**src/rtl/syn_fifo_pkg.sv**
```systemverilog
// Shared helpers for the syn_fifo_flex FIFO family: pointer sizing,
// read-mode encodings and parameter legality checks.
package syn_fifo_pkg;

   localparam int FIFO_MODE_REG  = 0;
   localparam int FIFO_MODE_FWFT = 1;

   function automatic int ptr_w(input int depth);
      return $clog2(depth) + 1;
   endfunction

   function automatic bit th_ok(input int depth,
                                input int afull,
                                input int aempty);
      bit pow2;
      pow2 = (depth >= 2) && ((depth & (depth - 1)) == 0);
      return pow2 &&
             (afull >= 1) && (afull <= depth) &&
             (aempty >= 0) && (aempty <= depth - 1);
   endfunction

endpackage

```
**src/rtl/syn_fifo_mem.sv**
```systemverilog
// Register-array storage for syn_fifo_flex: one synchronous write port,
// one asynchronous read port; contents are never reset.
module syn_fifo_mem #(
   parameter int P_DATA_W = 8,
   parameter int P_DEPTH  = 16,
   parameter int P_AW     = $clog2(P_DEPTH)
) (
   input  logic                clk,
   input  logic                i_we,
   input  logic [P_AW-1:0]     i_waddr,
   input  logic [P_DATA_W-1:0] i_wdata,
   input  logic [P_AW-1:0]     i_raddr,
   output logic [P_DATA_W-1:0] o_rdata
);

   logic [P_DATA_W-1:0] mem_q [P_DEPTH];

   always_ff @(posedge clk) begin
      if (i_we) begin
         mem_q[i_waddr] <= i_wdata;
      end
   end

   assign o_rdata = mem_q[i_raddr];

endmodule

```
**src/rtl/syn_fifo_flex.sv**
```systemverilog
// Single-clock FIFO with registered or FWFT read, count and almost flags.
// Define SYN_FIFO_FLEX_ERR_EN to add sticky o_ovf/o_udf error outputs.
module syn_fifo_flex
   import syn_fifo_pkg::*;
#(
   parameter int P_DATA_W    = 8,
   parameter int P_DEPTH     = 16,
   parameter int P_AFULL_TH  = 12,
   parameter int P_AEMPTY_TH = 2,
   parameter int P_FWFT      = 0
) (
   input  logic                         clk,
   input  logic                         rst_n,
   input  logic                         i_flush,
   input  logic [P_DATA_W-1:0]          i_data,
   input  logic                         i_wr_en,
   input  logic                         i_rd_en,
   output logic                         o_full,
   output logic                         o_empty,
   output logic                         o_afull,
   output logic                         o_aempty,
   output logic [$clog2(P_DEPTH):0]     o_count,
`ifdef SYN_FIFO_FLEX_ERR_EN
   output logic                         o_ovf,
   output logic                         o_udf,
`endif
   output logic [P_DATA_W-1:0]          o_data
);

   localparam int PW = ptr_w(P_DEPTH);
   localparam int AW = PW - 1;

   if (!th_ok(P_DEPTH, P_AFULL_TH, P_AEMPTY_TH)) begin : g_bad_param
      $error("syn_fifo_flex: illegal depth or threshold parameters");
   end

   logic [PW-1:0]       wr_ptr_q, wr_ptr_d;
   logic [PW-1:0]       rd_ptr_q, rd_ptr_d;
   logic [PW-1:0]       count;
   logic                wr_acc, rd_acc;
   logic [P_DATA_W-1:0] rdata;

   // Flags come from registered pointers only, so accepts see pre-edge state.
   assign count    = wr_ptr_q - rd_ptr_q;
   assign o_count  = count;
   assign o_full   = (count == PW'(P_DEPTH));
   assign o_empty  = (count == '0);
   assign o_afull  = (count >= PW'(P_AFULL_TH));
   assign o_aempty = (count <= PW'(P_AEMPTY_TH));

   assign wr_acc = i_wr_en && !o_full  && !i_flush;
   assign rd_acc = i_rd_en && !o_empty && !i_flush;

   always_comb begin
      wr_ptr_d = wr_ptr_q;
      rd_ptr_d = rd_ptr_q;
      if (i_flush) begin
         wr_ptr_d = '0;
         rd_ptr_d = '0;
      end else begin
         if (wr_acc) wr_ptr_d = wr_ptr_q + PW'(1);
         if (rd_acc) rd_ptr_d = rd_ptr_q + PW'(1);
      end
   end

   always_ff @(posedge clk or negedge rst_n) begin
      if (!rst_n) begin
         wr_ptr_q <= '0;
         rd_ptr_q <= '0;
      end else begin
         wr_ptr_q <= wr_ptr_d;
         rd_ptr_q <= rd_ptr_d;
      end
   end

   syn_fifo_mem #(
      .P_DATA_W (P_DATA_W),
      .P_DEPTH  (P_DEPTH),
      .P_AW     (AW)
   ) u_mem (
      .clk     (clk),
      .i_we    (wr_acc),
      .i_waddr (wr_ptr_q[AW-1:0]),
      .i_wdata (i_data),
      .i_raddr (rd_ptr_q[AW-1:0]),
      .o_rdata (rdata)
   );

   if (P_FWFT == FIFO_MODE_FWFT) begin : g_fwft
      assign o_data = rdata;
   end else begin : g_reg
      logic [P_DATA_W-1:0] data_q;
      // Holds across flush and refused reads; only a real pop reloads it.
      always_ff @(posedge clk or negedge rst_n) begin
         if (!rst_n) begin
            data_q <= '0;
         end else if (rd_acc) begin
            data_q <= rdata;
         end
      end
      assign o_data = data_q;
   end

`ifdef SYN_FIFO_FLEX_ERR_EN
   logic ovf_q, udf_q;

   always_ff @(posedge clk or negedge rst_n) begin
      if (!rst_n) begin
         ovf_q <= 1'b0;
         udf_q <= 1'b0;
      end else if (i_flush) begin
         ovf_q <= 1'b0;
         udf_q <= 1'b0;
      end else begin
         if (i_wr_en && o_full)  ovf_q <= 1'b1;
         if (i_rd_en && o_empty) udf_q <= 1'b1;
      end
   end

   assign o_ovf = ovf_q;
   assign o_udf = udf_q;
`endif

endmodule

```
**config.mk**
```make
export PLATFORM = ihp-sg13g2
export DESIGN_NAME = syn_fifo_flex
export DESIGN_NICKNAME = d
export VERILOG_FILES = /design/src/rtl/syn_fifo_pkg.sv /design/src/rtl/syn_fifo_mem.sv /design/src/rtl/syn_fifo_flex.sv
export SDC_FILE = /design/constraint.sdc
export NUM_CORES = 1
export LEC_CHECK = 0
export ABC_AREA = 1
export BUFFER_PORTS_ARGS = -buffer_cell sg13g2_buf_4
export CAP_MARGIN = 25
export CORE_UTILIZATION = 35
export CTS_BUF_LIST = sg13g2_buf_2
export DETAILED_ROUTE_END_ITERATION = 12
export PLACE_DENSITY_LB_ADDON = 0.3
export SLEW_MARGIN = 5
export SYNTH_ARGS = -nofsm -noshare
export SYNTH_HDL_FRONTEND = slang
export SYNTH_SLANG_ARGS = --single-unit
```
**constraint.sdc**
```tcl
create_clock -name clk -period 1.5 [get_ports clk]
set_clock_uncertainty 0.2 [all_clocks]
set_input_delay 0.225 -clock clk [delete_from_list [all_inputs] [get_ports clk]]
set_output_delay 0.225 -clock clk [all_outputs]
set_load 0.02 [all_outputs]
```
==> results of run 1 <==
==> sequential cells by signal, indices dropped and copies added, names as in the netlist <==
signal and flops:
rd_ptr_q 5, o_data 8, u_mem.mem_q 128, wr_ptr_q 5
==> metal layers <==
layer / vias up / routed length, microns / track usage [%] / part of all wire (%)
Metal1: 3682 / - / - / -
Metal2: 3126 / 17200 / 19.0 / 52
Metal3: 106 / 14900 / 13.2 / 45
Metal4: 4 / 781 / 0.0313 / 2.4
Metal5: - / 36 / 0 / 0.11
==> cell type report <==
type                    count  area (sq um)
clock inverters            14          76.2
multi-input cells         668          6200
flip-flops and latches    146          7170
fillers                  2407         21000
inverters                  34           203
repair buffers            229          3330
clock buffers              49           445
tie cells                 128           929
==> layout by cell type, fill, tap and decap left out, types with 15 or more instances in the layout <==
cell,instances
a21oi_1,29
buf_1,79
buf_2,85
buf_4,41
buf_8,52
dfrbpq_1,139
inv_1,40
nand2_1,132
nand2_2,137
nand2b_1,54
nand3_1,180
nor2_1,15
nor2_2,17
o21ai_1,61
tiehi,128
==> cells by family (layout without fill, tap and decap cells) <==
family | count (synthesis) | in the layout
compound gates | 104 | 104
xor+xnor | 7 | 7
buf+inv | 107 | 326
flops | 146 | 146
mux | 1 | 1
other cells | 1 | 128
simple gates | 556 | 556
==> power groups by stage <==
stage               logic [uW]  clock network, uW  registers [uW]
global route              4470               1880            6430
global placement          3510                  0            6460
detailed placement        3530                  0            6470
finish                    4070               1690            6390
floorplan                 1890                  0            6460
CTS                       3880               1690            6390
==> what timing repair did <==
action	4_1_cts	5_1_grt
pin swaps	46	56
endpoints found under the hold margin	145	0
gates resized for setup	59	48
setup buffers	12	15
endpoints found under the setup margin	155	155
hold buffers	12	0
==> per-stage QoR <==
stage	std cells	power, uW	util [%]
6_report	1268	12200	46.6
3_3_place_gp	1174	9970	42.6
3_5_place_dp	1174	10000	42.6
4_1_cts	1260	12000	45.8
5_1_grt	1268	12800	46.6
2_1_floorplan	1049	8350	-
==> tightest hold or removal path, cell delays in order, from the launching register on <==
cell and delay (ps):
dfrbpq_1 190, nand2_2 40, nand2_2 30
==> path summary, 6_finish.rpt <==
path / startpoint / end / slack [ps] / cells after the start
setup / recovery: wr_ptr_q[0] / o_empty / -480 / 10
setup reg to reg: wr_ptr_q[0] / u_mem.mem_q[1][7] / -310 / 16
hold reg to reg: u_mem.mem_q[4][6] / u_mem.mem_q[4][6] / 90 / 2
min in group asynchronous: rst_n / rd_ptr_q[4] / 130 / 2
hold / removal: u_mem.mem_q[4][6] / u_mem.mem_q[4][6] / 90 / 2
max in group asynchronous: rst_n / rd_ptr_q[2] / 660 / 3
==> results.ini, run 1 <==
[min_path]
hp-class=reg -> reg

[floorplanning]
fp.dieH_microns=236
boundaryPins=30
die_width_microns=236
core_sq_mm=0.0393
die_area_sq_mm=0.0556
initial_core_util_pct=35.9
placementRows=52
tap_cells=0

[place]
pre_cts_ws_ps=-257
place_area_sq_mm=0.0168
dpl.hpwl_microns=24600
gp_congestion=0.454
numPortBuffers=29

[setup_path]
crit_fanout=3
critical_path_required_ps=1070
critPathBufInv=6
path_cells=buf_1, buf_8, xor2_1, nor3_1, nor2b_1, buf_2, nand2_2, buf_1, inv_2, buf_8
worst_setup_path_start_kind=flip-flop
cp_slowest_stage_delay_ps=200
crit_slowest_cell=dfrbpq_2
arrival_ps=1560
crit_family=buffers and inverters
end_kind=output port
crit_type=reg -> out

[synthesis]
synth_area_sq_mm=0.0141
netlist_top_cells_area=dfrbpq_1, nand3_1, nand2_2
synth_simple_gate_area_share_pct=34.9
synth-seq-cells=146
ys_top_cells_by_count=nand3_1, nand2_1, dfrbpq_1
yosysSeqAreaShare_pct=50.7
netlist.area_leader.share_pct=50.7
ys_dominant_reg_cell=dfrbpq_1
yosys_warnings=1
synth_comb_area_leader=simple AND/OR/NAND/NOR gates
synth_cells=922
synthMuxAreaShare_pct=0.129
synth.most_common_cell=nand3_1
synthDistinctLibCells=28
synth_xor_area_share_pct=0.720
yosysTopAreaCell=dfrbpq_1
synth_compound_area_share_pct=7.00
avgSynthCellArea_sq_um=15.3

[sta]
worst_pin_slew_ps=389
holdWs_ps=91.0
drv_slew=0
max_freq_ghz=0.504
finalCritPeriodShare_pct=132
fin_ws_ps=-483
hold_viol=0
setup_viol_count_final=155
period_minus_slack_ps=1980
rsz0062_at_grt=yes
finalSetupTns_ps=-38100
slew_headroom_pct=84.5
drv_fanout=1

[finish]
drive_gt1_share_pct=28.6
final_cell_area_sq_mm=0.0183
nets=1269
n_antenna_cell=0
syn2layout_area_growth_pct=29.9

[run_status]
violations=fanout limit, setup timing
outcome=finished, violations left

[power]
switching_power_uw=3380
p_leak_uw=1.41
ir_drop_uv=11300
pwr-share-seq_pct=52.6
netSwitchingFraction_pct=27.8
clkPwrFrac_pct=13.9
combPwrFrac_pct=33.5
intPower_uw=8770
power_density_mw_per_mm2=663

[grt]
grt_max_degree=17
overflow=0
grt_usage_pct=7.93
antenna_found_initial=0
grt_pass1_wl_microns=50100
grt_pass1_vias=7324

[drt]
wirelength_microns=32900
drt_iter0_markers=402
detail_route.wl_per_cell_microns=25.9
firstDrtPassIters=4
drcViolationCount=0
vias_per_cell=5.46
vias=6918
postRouteAntennaNets=0

[cts]
h-tree-depth=5
cts-buffers-inserted=49
root_buffer=buf_2
cts_tree=done
cts_buffer_depth=3
clock_sinks=146
path_clk_slew_ps=70
insertion_delay_ps=450

[job]
maxCapViolCount=0

Note: power is estimated with default switching activity, not from simulation.
==> inputs of run 2 (changes only) <==
Clock period 1.5 ns to 1.7 ns, I/O delays scaled along.
==> results.ini, run 2 (synthesis gave the netlist of run 1 again) <==
[run_status]
outcome=finished, violations left
violations=fanout limit, setup timing

[sta]
rsz0062_at_grt=yes
period_minus_slack_ps=2050
finalCritPeriodShare_pct=121
hold_viol=0  ; unchanged
slew_headroom_pct=80.8  ; -3.6 points
holdWs_ps=92.3  ; +1.26 ps
setup_viol_count_final=140  ; -9.7%
fin_ws_ps=-352  ; +131 ps
drv_slew=0  ; unchanged
drv_fanout=1  ; unchanged
worst_pin_slew_ps=480  ; +91.3 ps
max_freq_ghz=0.487

[place]
pre_cts_ws_ps=-306  ; -48.9 ps
numPortBuffers=29  ; unchanged
dpl.hpwl_microns=24000  ; -2.4%
gp_congestion=0.444  ; -2.1%
dp.cells=1168  ; -0.51%

[power]
combPwrFrac_pct=33.4  ; about the same
ir_drop_uv=12300  ; +9.2%
switching_power_uw=2960  ; -12%
clkPwrFrac_pct=13.9  ; about the same
pwr-share-seq_pct=52.7  ; about the same
p_leak_uw=1.42  ; +0.55%
power_density_mw_per_mm2=590  ; -11%
netSwitchingFraction_pct=27.7  ; -0.10 points
intPower_uw=7730  ; -12%

[min_path]
hp-class=reg -> reg

[floorplanning]
tap_cells=0  ; unchanged
fp.dieH_microns=236  ; unchanged
initial_core_util_pct=35.9  ; unchanged
boundaryPins=30  ; unchanged
die_area_sq_mm=0.0556  ; unchanged
die_width_microns=236  ; unchanged
placementRows=52  ; unchanged
core_sq_mm=0.0393  ; unchanged

[finish]
drive_gt1_share_pct=27.7  ; -0.92 points
instances_no_fill=1274  ; +0.47%
layout_common_cells=nand3_1, nand2_2, dfrbpq_1
layout_commonest_cell=nand3_1
top_register=u_mem.mem_q
nets=1275  ; +0.47%
syn2layout_area_growth_pct=28.4
n_antenna_cell=0  ; unchanged
largest_reg_flops=128  ; unchanged

[setup_path]
cp-endpoint=o_empty
cp_slowest_stage_delay_ps=200  ; about the same
path_cells=inv_4, nand2_2, a21oi_2, buf_2, xnor2_1, nand3_1, nor2b_2, buf_1, nand2_2, buf_1, inv_2, buf_8
crit_fanout=3  ; unchanged
critPathBufInv=6  ; unchanged
end_kind=output port
crit_type=reg -> out
arrival_ps=1600  ; +40 ps
worst_setup_path_start_kind=flip-flop
r2r_start=wr_ptr_q[1]
timing.rr.end=u_mem.mem_q[0][0]
path_depth=12  ; +2
crit_slowest_cell=dfrbpq_2
crit_family=buffers and inverters
r2r_cells=20  ; +4
reg2reg_slack_ps=-190  ; +120 ps
critical_path_required_ps=1240  ; +170 ps
crit_start=wr_ptr_q[1]

[cts]
h-tree-depth=5  ; unchanged
root_buffer=buf_2
insertion_delay_ps=450  ; about the same
clock_sinks=146  ; unchanged
cts_tree=done
cts-buffers-inserted=49  ; unchanged
cts_buffer_depth=3  ; unchanged
path_clk_slew_ps=60  ; about the same

[grt]
overflow=0  ; unchanged
grt_pass1_vias=7182  ; -1.9%
grt_max_degree=17  ; unchanged
grt_usage_pct=7.68  ; -0.25 points
antenna_found_initial=0  ; unchanged
grt_pass1_wl_microns=48700  ; -2.7%

[drt]
drt_iter0_markers=427  ; +6.2%
vias=7055  ; +2.0%
drcViolationCount=0  ; unchanged
detail_route.wl_per_cell_microns=25.4  ; -2.1%
postRouteAntennaNets=0  ; unchanged
vias_per_cell=5.54  ; +1.5%
firstDrtPassIters=4  ; unchanged
wirelength_microns=32400  ; -1.7%

[job]
maxCapViolCount=0  ; unchanged

==> run 2: cell types whose count changed in the layout (fill, tap and decap cells not counted), moves of 4 or more <==
cell and change:
buf_4 -4, buf_2 -5, buf_16 -6, nor2_1 +9
nor2_2 -9, buf_1 +22, nand2_1 -12, nand2_2 +12
==> run 2: through the flow <==
stage | setup TNS, ps | utilization (%) | cell area [sq um] | total power (uW)
6_report | -17450 | 46.1 | 18100 | 10700
5_1_grt | -36090 | 46.1 | 18100 | 11200
4_1_cts | -17030 | 44.7 | 17600 | 10400
3_5_place_dp | -23770 | 41.9 | 16500 | 8720
3_3_place_gp | -20060 | 41.9 | 16500 | 8680
2_1_floorplan | 0 | - | 15000 | 7350
==> run 2: tightest hold or removal path: cells and delay by family (launching register included) <==
kind	cells	cell delay [ps]
flops	1	190
simple gates	2	70
==> run 2: timing repair <==
| item | CTS | global route |
|---|---|---|
| gates cloned | 0 | 0 |
| gates resized for setup | 35 | 91 |
| hold buffers | 12 | 0 |
| pin swaps | 5 | 23 |
| endpoints found under the hold margin | 110 | 0 |
| setup buffers | 18 | 23 |
| endpoints found under the setup margin | 114 | 155 |
==> run 2: worst min path at each step <==
| stage | slack [ps] | startpoint | depth (start not counted) | to |
|---|---|---|---|---|
| after CTS | 90 | u_mem.mem_q[13][2] | 2 | u_mem.mem_q[13][2] |
| final | 90 | u_mem.mem_q[13][3] | 2 | u_mem.mem_q[13][3] |
| after global placement | 70 | u_mem.mem_q[12][6] | 2 | u_mem.mem_q[12][6] |
| after global routing | 80 | i_flush | 3 | rd_ptr_q[4] |
| after detailed placement | 80 | u_mem.mem_q[13][2] | 2 | u_mem.mem_q[13][2] |
| after floorplan | 60 | u_mem.mem_q[9][0] | 2 | u_mem.mem_q[9][0] |
==> run 2: layout make-up <==
cell class              instances  area [sq um]
multi-input cells             668          6220
clock inverters                14          76.2
flip-flops and latches        146          7170
repair buffers                235          3090
clock buffers                  49           445
fillers                      2407         21200
tie cells                     128           929
inverters                      34           212
==> run 2: power groups by stage <==
stage	clock network (uW)	registers, uW	logic [uW]
after global placement	0	5700	2990
after CTS	1500	5620	3240
after detailed placement	0	5710	3010
after floorplan	0	5700	1650
final	1490	5630	3570
after global routing	1660	5660	3900
==> run 2: metal layers <==
layer | up-vias | global-route usage (%) | wire (microns)
Metal1 | 3690 | - | -
Metal2 | 3225 | 18.3 | 16900
Metal3 | 138 | 12.7 | 14400
Metal4 | 2 | 0.297 | 1060
Metal5 | - | 0 | 3
==> inputs of run 3 (changes only) <==
Settings changed: SETUP_SLACK_MARGIN set to 0.15.
==> results.ini, run 3 (synthesis gave the netlist of run 1 again) <==
[place]
numPortBuffers=29  ; unchanged
dpl.hpwl_microns=23900  ; -0.63%
place_area_sq_mm=0.0162  ; -1.6%
gp_congestion=0.457  ; +2.9%
pre_cts_ws_ps=-119  ; +186 ps
dp.cells=1153  ; -1.3%

[drt]
drt_iter0_markers=345  ; -19%
detail_route.wl_per_cell_microns=25.5  ; +0.43%
postRouteAntennaNets=0  ; unchanged
vias_per_cell=5.57  ; +0.51%
drcViolationCount=0  ; unchanged
wirelength_microns=32200  ; -0.44%
firstDrtPassIters=4  ; unchanged
vias=7030  ; -0.35%

[finish]
layout_common_cells=nand2_2, nand3_1, dfrbpq_1
drive_gt1_share_pct=31.7  ; +4.0 points
nets=1264  ; -0.86%
syn2layout_area_growth_pct=28.9
final_cell_area_sq_mm=0.0182  ; +0.38%
top_register=u_mem.mem_q
n_antenna_cell=0  ; unchanged
largest_reg_flops=128  ; unchanged
instances_no_fill=1263  ; -0.86%
layout_commonest_cell=nand2_2

[sta]
drv_slew=0  ; unchanged
slew_headroom_pct=84.3  ; +3.5 points
finalCritPeriodShare_pct=118  ; -3.0 points
period_minus_slack_ps=2000  ; -50.2 ps
setup_viol_count_final=119  ; -15%
max_freq_ghz=0.500  ; +2.5%
drv_fanout=1  ; unchanged
worst_pin_slew_ps=393  ; -87.4 ps
fin_ws_ps=-302  ; +50.2 ps
rsz0062_at_grt=yes
hold_viol=0  ; unchanged

[run_status]
violations=fanout limit, setup timing
outcome=finished, violations left

[power]
power_density_mw_per_mm2=589  ; -0.14%
ir_drop_uv=8610  ; -30%
p_leak_uw=1.42  ; -0.52%
power_uw=10700  ; +0.24%

[setup_path]
cp_slowest_stage_delay_ps=200  ; about the same
cp-endpoint=o_empty
arrival_ps=1550  ; -50 ps
crit_type=reg -> out
reg2reg_slack_ps=-290  ; -100 ps
crit_start=wr_ptr_q[0]
crit_family=buffers and inverters
end_kind=output port
path_cells=inv_2, nand2_2, a21oi_2, buf_1, xnor2_1, nand3_1, nor2b_2, buf_1, nand2_2, buf_1, inv_2, buf_8
r2r_start=wr_ptr_q[0]
critical_path_required_ps=1240  ; about the same
crit_slowest_cell=dfrbpq_2
timing.rr.end=u_mem.mem_q[3][1]
critPathBufInv=6  ; unchanged
path_common_cell=buf_1
path_depth=12  ; unchanged
worst_setup_path_start_kind=flip-flop
r2r_cells=19  ; -5.0%
crit_fanout=3  ; unchanged

[floorplanning]
initial_core_util_pct=35.9  ; unchanged
placementRows=52  ; unchanged
core_sq_mm=0.0393  ; unchanged
fp.dieH_microns=236  ; unchanged
tap_cells=0  ; unchanged
boundaryPins=30  ; unchanged
die_width_microns=236  ; unchanged
die_area_sq_mm=0.0556  ; unchanged

[cts]
cts-buffers-inserted=49  ; unchanged
clock_sinks=146  ; unchanged
path_clk_slew_ps=60  ; about the same
insertion_delay_ps=450  ; about the same
cts_buffer_depth=3  ; unchanged
h-tree-depth=5  ; unchanged
cts_tree=done
root_buffer=buf_2

[grt]
grt_pass1_wl_microns=49000  ; +0.63%
grt_max_degree=17  ; unchanged
grt_pass1_vias=7194  ; +0.17%
antenna_found_initial=0  ; unchanged
grt_usage_pct=7.71  ; +0.035 points
overflow=0  ; unchanged

[min_path]
hp-class=reg -> reg

[job]
maxCapViolCount=0  ; unchanged

run 3: worst reg2reg max path, stage delays in order, from the launching register on:
cell and delay [ps]:
dfrbpq_2 200, inv_2 40, nand2_2 70, a21oi_2 100, nor2b_2 50, buf_1 70
buf_1 70, nor3_2 120, nor2_2 70, nand3_1 60, nor2_2 60, buf_1 70
buf_2 70, nor3_2 90, buf_8 120, buf_8 80, nand3_1 110, buf_8 140
nand2_2 40, nand2_2 40
run 3: timing repair:
action / 4_1_cts / 5_1_grt
endpoints found under the hold margin: 121 / 0
setup endpoints to repair: 155 / 155
pin swaps: 11 / 14
setup buffers: 23 / 12
resized for setup: 99 / 99
hold buffers: 12 / 0
run 3: power by group:
part,internal [uW],switching (uW),total (uW)
registers,5410,247,5660
logic,1710,1870,3570
clock network,593,892,1490
total,7710,3010,10700
run 3: final cells by class:
| type | instances | area [sq um] |
|---|---|---|
| fill | 2418 | 21100 |
| multi-input combinational | 668 | 6410 |
| sequential | 146 | 7160 |
| clock buffer | 49 | 445 |
| tie | 128 | 929 |
| clock inverter | 14 | 76.2 |
| timing repair buffer | 224 | 2960 |
| inverter | 34 | 210 |
run 3: worst min path at each step:
stage	start	endpoint	slack, ps	cells after the start
finish	u_mem.mem_q[12][6]	u_mem.mem_q[12][6]	90	2
global route	i_flush	rd_ptr_q[4]	60	3
CTS	u_mem.mem_q[12][6]	u_mem.mem_q[12][6]	90	2
detailed placement	u_mem.mem_q[12][6]	u_mem.mem_q[12][6]	80	2
global placement	u_mem.mem_q[8][2]	u_mem.mem_q[8][2]	70	2
floorplan	u_mem.mem_q[9][2]	u_mem.mem_q[9][2]	60	2
run 3: per-layer routing:
layer,track usage [%],routed length [microns],up-vias
Metal1,-,-,3674
Metal2,18.4,16400,3199
Metal3,12.9,14700,157
Metal4,0.0391,1100,0
Metal5,0,0,-
run 3: stage by stage:
| step | hold WS (ps) | setup TNS (ps) | utilization [%] |
|---|---|---|---|
| 2_1_floorplan | 63.3 | 0 | - |
| 3_3_place_gp | 73.1 | -3870 | 41.2 |
| 3_5_place_dp | 76.7 | -5090 | 41.2 |
| 4_1_cts | 92.6 | -13170 | 44.9 |
| 5_1_grt | 58.5 | -42410 | 46.3 |
| 6_report | 91.1 | -26650 | 46.3 |
